### config.mk
export PLATFORM = ihp-sg13g2
export DESIGN_NAME = vram_arbiter
export DESIGN_NICKNAME = d
export VERILOG_FILES = /design/src/rtl/vram_arbiter.sv
export SDC_FILE = /design/constraint.sdc
export NUM_CORES = 1
export LEC_CHECK = 0
export BUFFER_PORTS_ARGS = -buffer_cell sg13g2_buf_2
export CAP_MARGIN = 10
export CORE_MARGIN = 24
export CORE_UTILIZATION = 36
export CTS_BUF_LIST = sg13g2_buf_8
export DETAILED_ROUTE_END_ITERATION = 6
export PLACE_DENSITY_LB_ADDON = 0.2
export SLEW_MARGIN = 20
export SYNTH_ARGS = -nofsm -noshare
export SYNTH_HDL_FRONTEND = slang
export SYNTH_SLANG_ARGS = --single-unit
export TNS_END_PERCENT = 1
### constraint.sdc
create_clock -name clk -period 1.7 [get_ports clk]
set_input_delay 0.34 -clock clk [delete_from_list [all_inputs] [get_ports clk]]
set_output_delay 0.34 -clock clk [all_outputs]
set_load 0.1 [all_outputs]
### src/rtl/vram_arbiter.sv
// vram_arbiter: shares one 8Kx8 screen RAM between priority video fetch (fixed 2-cycle latency, vid_valid/vid_miss) and a stallable Z80 port (cpu_req/ack/wait) driving registered ram_* outputs
module vram_arbiter #(
  parameter int AW = 13,
  parameter int DW = 8,
  parameter int MAX_WAIT = 8
) (
  input  logic          clk,
  input  logic          reset,
  input  logic          vid_req,
  input  logic [AW-1:0] vid_addr,
  output logic [DW-1:0] vid_data,
  output logic          vid_valid,
  output logic          vid_miss,
  input  logic          cpu_req,
  input  logic          cpu_we,
  input  logic [AW-1:0] cpu_addr,
  input  logic [DW-1:0] cpu_wdata,
  output logic [DW-1:0] cpu_rdata,
  output logic          cpu_ack,
  output logic          cpu_wait,
  output logic [AW-1:0] ram_addr,
  output logic          ram_we,
  output logic [DW-1:0] ram_wdata,
  input  logic [DW-1:0] ram_rdata
);
  typedef enum logic [1:0] {IDLE, ISSUED, DATA} cpu_state_t;
  localparam logic [7:0] MW = 8'(MAX_WAIT);
  cpu_state_t state;
  logic [7:0] wait_cnt;
  logic cpu_idle, force_cpu, vid_grant, cpu_grant, s1_valid, s1_miss, cpu_wr;
  assign cpu_idle = state == IDLE;
  assign force_cpu = (wait_cnt == MW) & cpu_req & cpu_idle;
  assign vid_grant = vid_req & ~force_cpu;
  assign cpu_grant = ~vid_grant & cpu_idle & cpu_req;
  assign cpu_wait = cpu_req & ~cpu_ack & ~reset;
  always_ff @(posedge clk) begin
    if (reset) begin
      state <= IDLE;
      wait_cnt <= '0;
      ram_addr <= '0;
      ram_we <= 1'b0;
      ram_wdata <= '0;
      cpu_wr <= 1'b0;
      cpu_ack <= 1'b0;
      cpu_rdata <= '0;
      s1_valid <= 1'b0;
      s1_miss <= 1'b0;
      vid_valid <= 1'b0;
      vid_miss <= 1'b0;
      vid_data <= '0;
    end else begin
      ram_we <= cpu_grant & cpu_we;
      ram_addr <= vid_grant ? vid_addr : cpu_grant ? cpu_addr : ram_addr;
      if (cpu_grant) begin
        ram_wdata <= cpu_wdata;
        cpu_wr <= cpu_we;
      end
      wait_cnt <= (~cpu_req | cpu_grant) ? 8'd0 :
                  (cpu_idle & vid_grant & (wait_cnt != MW)) ? wait_cnt + 8'd1 : wait_cnt;
      state <= cpu_grant ? ISSUED : (state == ISSUED) ? DATA : IDLE;
      cpu_ack <= state == ISSUED;
      if (state == ISSUED && !cpu_wr) cpu_rdata <= ram_rdata;
      s1_valid <= vid_grant;
      s1_miss <= vid_req & force_cpu;
      vid_valid <= s1_valid;
      vid_miss <= s1_miss;
      if (s1_valid) vid_data <= ram_rdata;
    end
  end
endmodule

==> results.yml, run 1 <==
run_status:
  status: "finished clean"
die:
  dieHeight_um: 168
  initial_core_util_pct: 36.9
  fp-row-count: 31
  die_area_um2: 28100
  coreArea_um2: 14000
  ioPinCount: 89
  die_x_um: 168
  taps: 0
power_and_ir_drop:
  power_switching_share_pct: 20.9
  combPwrFrac_pct: 14.0
  power_leakage_nw: 494
  p_seq_share_pct: 61.9
  cellInternalPower_mw: 2.30
  switchingPower_mw: 0.608
  p_per_area_nw_per_um2: 441
  peakVddDrop_uv: 5350
  p_clk_share_pct: 24.1
worst_setup_path:
  slowest_delay_ns: 0.24
  end_kind: "register"
  cp-start-kind: "register"
  cpMaxStageDelayCell: "a21oi_2"
  crit_start: "wait_cnt[0]$_SDFFE_PP0P_"
  r2r_cells: 5
  r2r-start: "wait_cnt[0]$_SDFFE_PP0P_"
  timing.rr.end: "ram_wdata[0]$_SDFFE_PP0P_"
  critical_path.cell_chain: "nor4_2, nand3_1, a21oi_2, buf_1, mux2_1"
  cp_data_required_time_ns: 1.76
  arrival_ns: 1.39
  r2r_setup_slack_ns: 0.36
  crit_fanout: 6
  worstSetupPathType: "reg2reg"
hold_path:
  holdPathStages: 1
  hold_path.class: "reg2reg"
  hp-start: "s1_miss$_SDFF_PP0_"
  hold_path_end: "vid_miss$_SDFF_PP0_"
timing:
  worst_slew_pin_slew_ns: 0.351
  finalSetupViolCount: 0
  totalNegativeSetupSlack_ns: 0
  rsz0062_at_grt: "no"
  maxSlewViolCount: 0
  drv_fanout: 0
  skew_ns: 0.00229
  period_share_pct: 78.5
  period_needed_ns: 1.34
  max-slew-margin-rel_pct: 86.0
  fmax_ghz: 0.749
  finalHoldViolCount: 0
synthesis:
  synth_most_common_cell: "dfrbpq_1"
  synth_ff_type: "dfrbpq_1"
  synthTopCellsByCount: "54 x dfrbpq_1, 35 x nor2b_1, 30 x a21oi_1"
  synth_area_um2: 5160
  seq_area_frac_synth_pct: 51.2
  ys_warn_count: 1
  ys_types: 26
  synth.top_cell.area_share_pct: 51.2
  synth.area.top_cells: "dfrbpq_1 51%, nor2b_1 6.2%, a21oi_1 5.3%"
  yosys.area.top_type: "dfrbpq_1"
  synth_seq_cells: 54
  syn_area_per_cell_um2: 16.2
  syn_inst: 318
global_routing:
  grt_pass1_wl_um: 17400
  grt.overflow.total: 0
  antenna_found_initial: 0
  track_usage_pct: 5.44
  grt_max_degree: 9
  grt_pass1_vias: 2726
job:
  maxCapViolCount: 0
cts:
  clk_pin_slew_worst_paths_ns: 0.03
  cts_sinks: 54
  htree_num_levels: 3
  cts_tree: "built"
  clock-root-buffer: "buf_8"
  hold_buffers: 0
  cts_buffers: 9
  clk_latency_ns: 0.18
  post_cts_resized: 0
  cts_buffer_depth: 2
  postCtsSetupRepairBufs: 0
detailed_routing:
  via_per_inst: 5.27
  drt_iter0_markers: 150
  vias: 2530
  wirelength_um: 11200
  drc_errors: 0
  drtAntennaViolNets: 0
  drt_first_pass_iters: 4
  avgRoutedWirePerCell_um: 23.4
placement:
  numPortBuffers: 88
  dp_hpwl_um: 9170
  gp_congestion: 0.518
layout:
  utilization_pct: 47.1
  fin_nets: 527
  drive_above_1_share_pct: 21.3
  area_delta_synth_final_pct: 27.7
  fillers: 834
  antenna_cells: 0
-- area by class of cell --
class / count / area [um2] / area share, %
repair buffers: 125 / 1070 / 16.2
inverters: 15 / 81.6 / 1.24
clock inverters: 2 / 10.9 / 0.165
tie cells: 54 / 392 / 5.94
flip-flops and latches: 54 / 2650 / 40.1
clock buffers: 9 / 212 / 3.22
multi-input cells: 221 / 2180 / 33.1
-- metrics by stage --
step	hold WS [ns]	setup slack, ns	power, mW	instance area [um2]	cells
2_1_floorplan	0.246	0.0626	2.11	5550	371
3_3_place_gp	0.268	0.391	2.22	6370	469
3_5_place_dp	0.270	0.376	2.22	6370	469
4_1_cts	0.280	0.358	2.94	6590	480
5_1_grt	0.296	0.260	3.02	6590	480
6_report	0.272	0.365	2.90	6590	480
-- worst max-delay path, delay by kind of cell, from the launching register on --
| kind | cells | cell delay, ns |
|---|---|---|
| buffers and inverters | 1 | 0.19 |
| AO/OA/AOI/OAI | 1 | 0.24 |
| AND/OR/NAND/NOR | 2 | 0.38 |
| flip-flops | 1 | 0.22 |
| multiplexers | 1 | 0.19 |
-- how the worst max path moves through the flow --
stage	end	slack, ns	cells after the start
after floorplan	cpu_wait	0.06	4
after detailed placement	ram_wdata[0]$_SDFFE_PP0P_	0.38	5
after global routing	ram_wdata[0]$_SDFFE_PP0P_	0.26	5
after global placement	ram_wdata[5]$_SDFFE_PP0P_	0.39	5
after CTS	ram_wdata[0]$_SDFFE_PP0P_	0.36	5
final	ram_wdata[0]$_SDFFE_PP0P_	0.36	5
-- cells in the final DEF (no fill, tap or decap), types with 4 or more instances in the layout --
| cell | synthesis | routed |
|---|---|---|
| buf_2 | 6 | 89 |
| and2_1 | 14 | 14 |
| buf_8 | 1 | 9 |
| mux2_1 | 9 | 9 |
| a21oi_1 | 30 | 30 |
| buf_1 | 17 | 36 |
| a221oi_1 | 13 | 13 |
| nand2_1 | 29 | 29 |
| nor3_1 | 23 | 23 |
| dfrbpq_1 | 54 | 54 |
| nor4_1 | 16 | 16 |
| tiehi | 1 | 54 |
| o21ai_1 | 13 | 13 |
| xnor2_1 | 6 | 6 |
| inv_1 | 15 | 17 |
| nand3_1 | 4 | 4 |
| nand2b_1 | 11 | 11 |
| nor2b_1 | 35 | 35 |
| nor2_1 | 10 | 10 |
-- cells by family after synthesis --
kind of cell / after synthesis / share of synthesized area, %
mux: 9 / 3.16
buf+inv: 42 / 6.33
other cells: 1 / 0.141
simple gates: 147 / 25.4
compound gates: 58 / 11.8
flops: 54 / 51.2
xor+xnor: 7 / 1.97
-- power by group through the flow --
| stage | logic (mW) | clock network [mW] | registers (mW) |
|---|---|---|---|
| 5_1_grt | 0.438 | 0.778 | 1.80 |
| 3_5_place_dp | 0.409 | 0 | 1.81 |
| 6_report | 0.408 | 0.700 | 1.80 |
| 2_1_floorplan | 0.151 | 0 | 1.96 |
| 4_1_cts | 0.410 | 0.730 | 1.80 |
| 3_3_place_gp | 0.406 | 0 | 1.81 |
-- state kept, by name, indices dropped and copies added, names as in the netlist --
register and cells:
ram_we 1, cpu_rdata 8, vid_data 8, wait_cnt 8, ram_addr 13, ram_wdata 8, vid_miss 1, vid_valid 1
s1_valid 1, cpu_wr 1, cpu_ack 1, state 2, s1_miss 1
-- routing by layer --
layer / share of wire [%] / up-vias / GRT usage [%] / routed length [um]
Metal5: 0 / - / 0 / 0
Metal2: 54 / 1099 / 13.6 / 6100
Metal1: - / 1405 / - / -
Metal4: 0.87 / 0 / 0 / 98
Metal3: 45 / 26 / 8.72 / 5020
No activity file was read; power rests on OpenSTA's default activity.
==> run 2, diff against run 1 <==
Clock period 1.7 ns to 1.1 ns, I/O delays scaled along.
==> run 2 against run 1 <==
  * Clock-buffer cell count unchanged
  * Largest power group unchanged
  * Register-to-register slack got worse by 0.31 ns
  * Total power increased by 56%
  * First-iteration DRC count decreased by 17%
  * Sequential share of layout area decreased by 1.6 points
  * Non-clock buffer count increased by 17
  * Cell count increased by 3.5%
  * Worst hold slack got worse by 0.051 ns
  * Clock power increased by 53%
  * Sequential cell count unchanged
  * Cell area increased by 4.1%
==> results.yml, run 2 (synthesis results as in run 1) <==
job:
  maxCapViolCount: 0
detailed_routing:
  avgRoutedWirePerCell_um: 22.6
  wirelength_um: 11200
  drc_errors: 0
  drtAntennaViolNets: 0
  drt_first_pass_iters: 4
  drt_iter0_markers: 124
  via_per_inst: 5.14
  vias: 2555
worst_setup_path:
  crit_fanout: 8
  arrival_ns: 1.10
  cp_data_required_time_ns: 1.15
  critical_path.cell_chain: "nor4_2, nand3_1, buf_2, buf_2, o21ai_1, a21oi_1"
  cp-start-kind: "register"
  end_kind: "register"
  crit_top_cell: "buf_2"
  r2r_setup_slack_ns: 0.06
  slowest_delay_ns: 0.19
  cpMaxStageDelayCell: "dfrbpq_1"
  worstSetupPathType: "reg2reg"
timing:
  period_share_pct: 95.0
  drv_fanout: 0
  maxSlewViolCount: 0
  finalHoldViolCount: 0
  rsz0062_at_grt: "yes"
  fmax_ghz: 0.957
  finalSetupViolCount: 0
  period_needed_ns: 1.04
  skew_ns: 0.00409
  worst_slew_pin_slew_ns: 0.224
  hold_slack_ns: 0.221
  max-slew-margin-rel_pct: 91.1
power_and_ir_drop:
  power_switching_share_pct: 20.8
  p_seq_share_pct: 61.4
  cellInternalPower_mw: 3.58
  peakVddDrop_uv: 8670
  total_power_mw: 4.52
  switchingPower_mw: 0.942
  p_clk_share_pct: 23.8
  p_per_area_nw_per_um2: 659
  combPwrFrac_pct: 14.9
  power_leakage_nw: 472
cts:
  hold_buffers: 0
  cts_tree: "built"
  cts_buffers: 9
  htree_num_levels: 3
  clk_latency_ns: 0.18
  cts_sinks: 54
  cts_buffer_depth: 2
  clock-root-buffer: "buf_8"
  clk_pin_slew_worst_paths_ns: 0.03
global_routing:
  antenna_found_initial: 0
  track_usage_pct: 5.34
  grt_max_degree: 9
  grt_pass1_vias: 2666
  grt.overflow.total: 0
  grt_pass1_wl_um: 17000
layout:
  fillers: 874
  antenna_cells: 0
  utilization_pct: 49.0
  fin_nets: 544
  drive_above_1_share_pct: 24.1
  layout_commonest_cell: "buf_2"
  final_cell_mix: "97 x buf_2, 54 x dfrbpq_1, 54 x tiehi, 37 x buf_1, 35 x nor2b_1"
  largest_reg_flops: 13
  largest-register: "ram_addr"
  area_delta_synth_final_pct: 33.0
  fin_area_um2: 6860
die:
  ioPinCount: 89
  initial_core_util_pct: 36.9
  die_area_um2: 28100
  die_x_um: 168
  dieHeight_um: 168
  coreArea_um2: 14000
  fp-row-count: 31
  taps: 0
placement:
  placed_area_um2: 6600
  dp_hpwl_um: 9200
  numPortBuffers: 88
  gp_congestion: 0.531
run_status:
  status: "finished clean"
hold_path:
  hold_path.class: "in2reg"
## run 2: worst max-delay path, delay by kind of cell (launching register included)
| kind | cells | cell delay (ns) |
|---|---|---|
| buffers and inverters | 2 | 0.24 |
| AOI/OAI and AO/OA | 2 | 0.18 |
| and+or+nand+nor | 2 | 0.30 |
| DFF | 1 | 0.19 |
## run 2: worst paths after layout
kind         cells past startpoint                     start                   endpoint
max                              6  wait_cnt[7]$_SDFFE_PP0P_   ram_addr[8]$_SDFFE_PP0P_
min                              3              ram_rdata[7]  cpu_rdata[7]$_SDFFE_PP0P_
max reg2reg                      6  wait_cnt[7]$_SDFFE_PP0P_   ram_addr[8]$_SDFFE_PP0P_
min reg2reg                      1        s1_miss$_SDFF_PP0_        vid_miss$_SDFF_PP0_
## run 2: power by group through the flow
stage / clock network, mW / registers [mW] / logic, mW
finish: 1.07 / 2.78 / 0.672
global route: 1.18 / 2.78 / 0.720
CTS: 1.11 / 2.78 / 0.669
detailed placement: 0 / 2.80 / 0.667
global placement: 0 / 2.80 / 0.662
floorplan: 0 / 3.03 / 0.234
## run 2: layout make-up
class                   instances  area (um2)  area share, %
inverters                      15        81.6           1.19
repair buffers                142        1330           19.4
clock inverters                 2        10.9          0.159
flip-flops and latches         54        2650           38.5
clock buffers                   9         212           3.09
multi-input cells             221        2190           31.9
tie cells                      54         392           5.71
## run 2: repair_timing
action	in CTS	in global routing
setup buffers	0	1
setup endpoints to repair	10	32
resized for setup	2	5
pin swaps	0	8
## run 2: through the flow
step | TNS (ns) | std cells | worst slack, ns
after floorplan | 0 | 371 | 0.0183
after global placement | 0 | 485 | 0.0223
after detailed placement | 0 | 485 | 0.000186
after CTS | 0 | 496 | 0.0144
after global routing | -0.610 | 497 | -0.0419
final | 0 | 497 | 0.0554
## run 2: routing by layer
metal | up-vias | wire, um | GRT usage, %
Metal5 | - | 0 | 0
Metal4 | 0 | 115 | 0.127
Metal3 | 28 | 4950 | 8.48
Metal2 | 1082 | 6170 | 13.3
Metal1 | 1445 | - | -
==> run 3, diff against run 2 <==
Settings changed: CORE_UTILIZATION 36 to 41.
==> run 3 against run 2 <==
  * Cell count increased by 1.2%
  * Sequential cell count unchanged
  * Critical path type unchanged
  * Clock skew decreased by 0.0019 ns
  * Sequential power about the same
  * Combinational power increased by 0.7%
==> results.yml, run 3 (synthesis results as in run 1) <==
run_status:
  status: "finished clean"
power_and_ir_drop:
  switchingPower_mw: 0.931
  peakVddDrop_uv: 8960
  p_clk_share_pct: 23.6
  p_seq_share_pct: 61.5
  cellInternalPower_mw: 3.59
  power_switching_share_pct: 20.6
  p_per_area_nw_per_um2: 649
  total_power_mw: 4.52
  power_leakage_nw: 363
  combPwrFrac_pct: 15.0
timing:
  fmax_ghz: 0.920
  max-slew-margin-rel_pct: 91.1
  period_needed_ns: 1.09
  totalNegativeSetupSlack_ns: 0
  skew_ns: 0.00221
  rsz0062_at_grt: "yes"
  drv_fanout: 0
  setup_slack_ns: 0.0133
  finalSetupViolCount: 0
  maxSlewViolCount: 0
  worst_slew_pin_slew_ns: 0.224
  period_share_pct: 98.8
  finalHoldViolCount: 0
global_routing:
  grt_pass1_vias: 2730
  grt_pass1_wl_um: 17500
  grt.overflow.total: 0
  track_usage_pct: 5.94
  grt_max_degree: 9
  antenna_found_initial: 0
worst_setup_path:
  r2r_cells: 6
  r2r-start: "wait_cnt[6]$_SDFFE_PP0P_"
  r2r_setup_slack_ns: 0.01
  arrival_ns: 1.14
  crit_fanout: 6
  timing.rr.end: "ram_addr[10]$_SDFFE_PP0P_"
  cp_data_required_time_ns: 1.15
  crit_start: "wait_cnt[6]$_SDFFE_PP0P_"
  cp-start-kind: "register"
  end_kind: "register"
  critPathCapture: "ram_addr[10]$_SDFFE_PP0P_"
  worstSetupPathType: "reg2reg"
die:
  ioPinCount: 89
  die_x_um: 160
  die_area_um2: 25700
  taps: 0
  dieHeight_um: 160
  fp-row-count: 29
  coreArea_um2: 12300
  initial_core_util_pct: 42.1
layout:
  utilization_pct: 56.7
  fillers: 714
  largest-register: "ram_addr"
  layout_commonest_cell: "buf_2"
  area_delta_synth_final_pct: 34.8
  fin_nets: 550
  drive_above_1_share_pct: 24.5
  final_cell_mix: "96 x buf_2, 54 x tiehi, 53 x dfrbpq_1, 41 x buf_1, 35 x nor2b_1"
  final_cells: 503
  antenna_cells: 0
  largest_reg_flops: 13
cts:
  hold_buffers: 0
  cts_buffers: 9
  cts_sinks: 54
  htree_num_levels: 3
  clk_latency_ns: 0.17
  clock-root-buffer: "buf_8"
  cts_buffer_depth: 2
  clk_pin_slew_worst_paths_ns: 0.03
  cts_tree: "built"
placement:
  gp_congestion: 0.546
  dp_hpwl_um: 9020
  placed_cells: 489
  numPortBuffers: 88
  dp_slack_ns: 0.00704
detailed_routing:
  drc_errors: 0
  avgRoutedWirePerCell_um: 21.9
  drt_iter0_markers: 114
  drtAntennaViolNets: 0
  vias: 2609
  drt_first_pass_iters: 4
  wirelength_um: 11000
  via_per_inst: 5.19
job:
  maxCapViolCount: 0
hold_path:
  hold_path.class: "in2reg"
run 3: how the worst min path moves through the flow:
stage / from / end / slack [ns] / cells past startpoint
after floorplan: s1_miss$_SDFF_PP0_ / vid_miss$_SDFF_PP0_ / 0.25 / 1
after global placement: s1_miss$_SDFF_PP0_ / vid_miss$_SDFF_PP0_ / 0.25 / 1
after detailed placement: s1_miss$_SDFF_PP0_ / vid_miss$_SDFF_PP0_ / 0.25 / 1
after CTS: ram_rdata[6] / cpu_rdata[6]$_SDFFE_PP0P_ / 0.21 / 3
after global routing: ram_rdata[5] / cpu_rdata[5]$_SDFFE_PP0P_ / 0.22 / 3
final: ram_rdata[6] / cpu_rdata[6]$_SDFFE_PP0P_ / 0.22 / 3
run 3: what timing repair did:
action,in CTS,in global routing
resized for setup,0,6
setup buffers,0,3
pin swaps,1,11
setup endpoints to repair,5,30
run 3: final cells by class:
| type | instances | area, um2 | area share (%) |
|---|---|---|---|
| tie cells | 54 | 392 | 5.63 |
| inverters | 15 | 81.6 | 1.17 |
| clock inverters | 2 | 10.9 | 0.156 |
| repair buffers | 148 | 1420 | 20.4 |
| multi-input cells | 221 | 2190 | 31.5 |
| flip-flops and latches | 54 | 2650 | 38.1 |
| clock buffers | 9 | 212 | 3.05 |
run 3: stage by stage:
stage	hold slack, ns	instance area (um2)
2_1_floorplan	0.246	5550
3_3_place_gp	0.250	6680
3_5_place_dp	0.249	6680
4_1_cts	0.210	6900
5_1_grt	0.217	6960
6_report	0.222	6960
run 3: metal layers:
layer   wire (um)  global-route usage [%]  up-vias  share of wire (%)
Metal1          -                       -     1447                  -
Metal2       6040                    15.2     1126                 55
Metal3       4830                    9.23       36                 44
Metal4        160                       0        0                1.5
Metal5          0                       0        -                  0
run 3: power by group through the flow:
stage,Combinational [mW],Sequential (mW),Clock [mW]
global route,0.727,2.78,1.17
CTS,0.676,2.78,1.10
detailed placement,0.674,2.80,0
global placement,0.669,2.80,0
floorplan,0.234,3.03,0
finish,0.677,2.78,1.06
run 3: critical path, stage by stage (launching register included):
cell and delay, ns:
dfrbpq_1 0.18, nor4_2 0.17, nand3_1 0.19, buf_2 0.16
buf_1 0.08, o21ai_1 0.10, a21oi_1 0.08
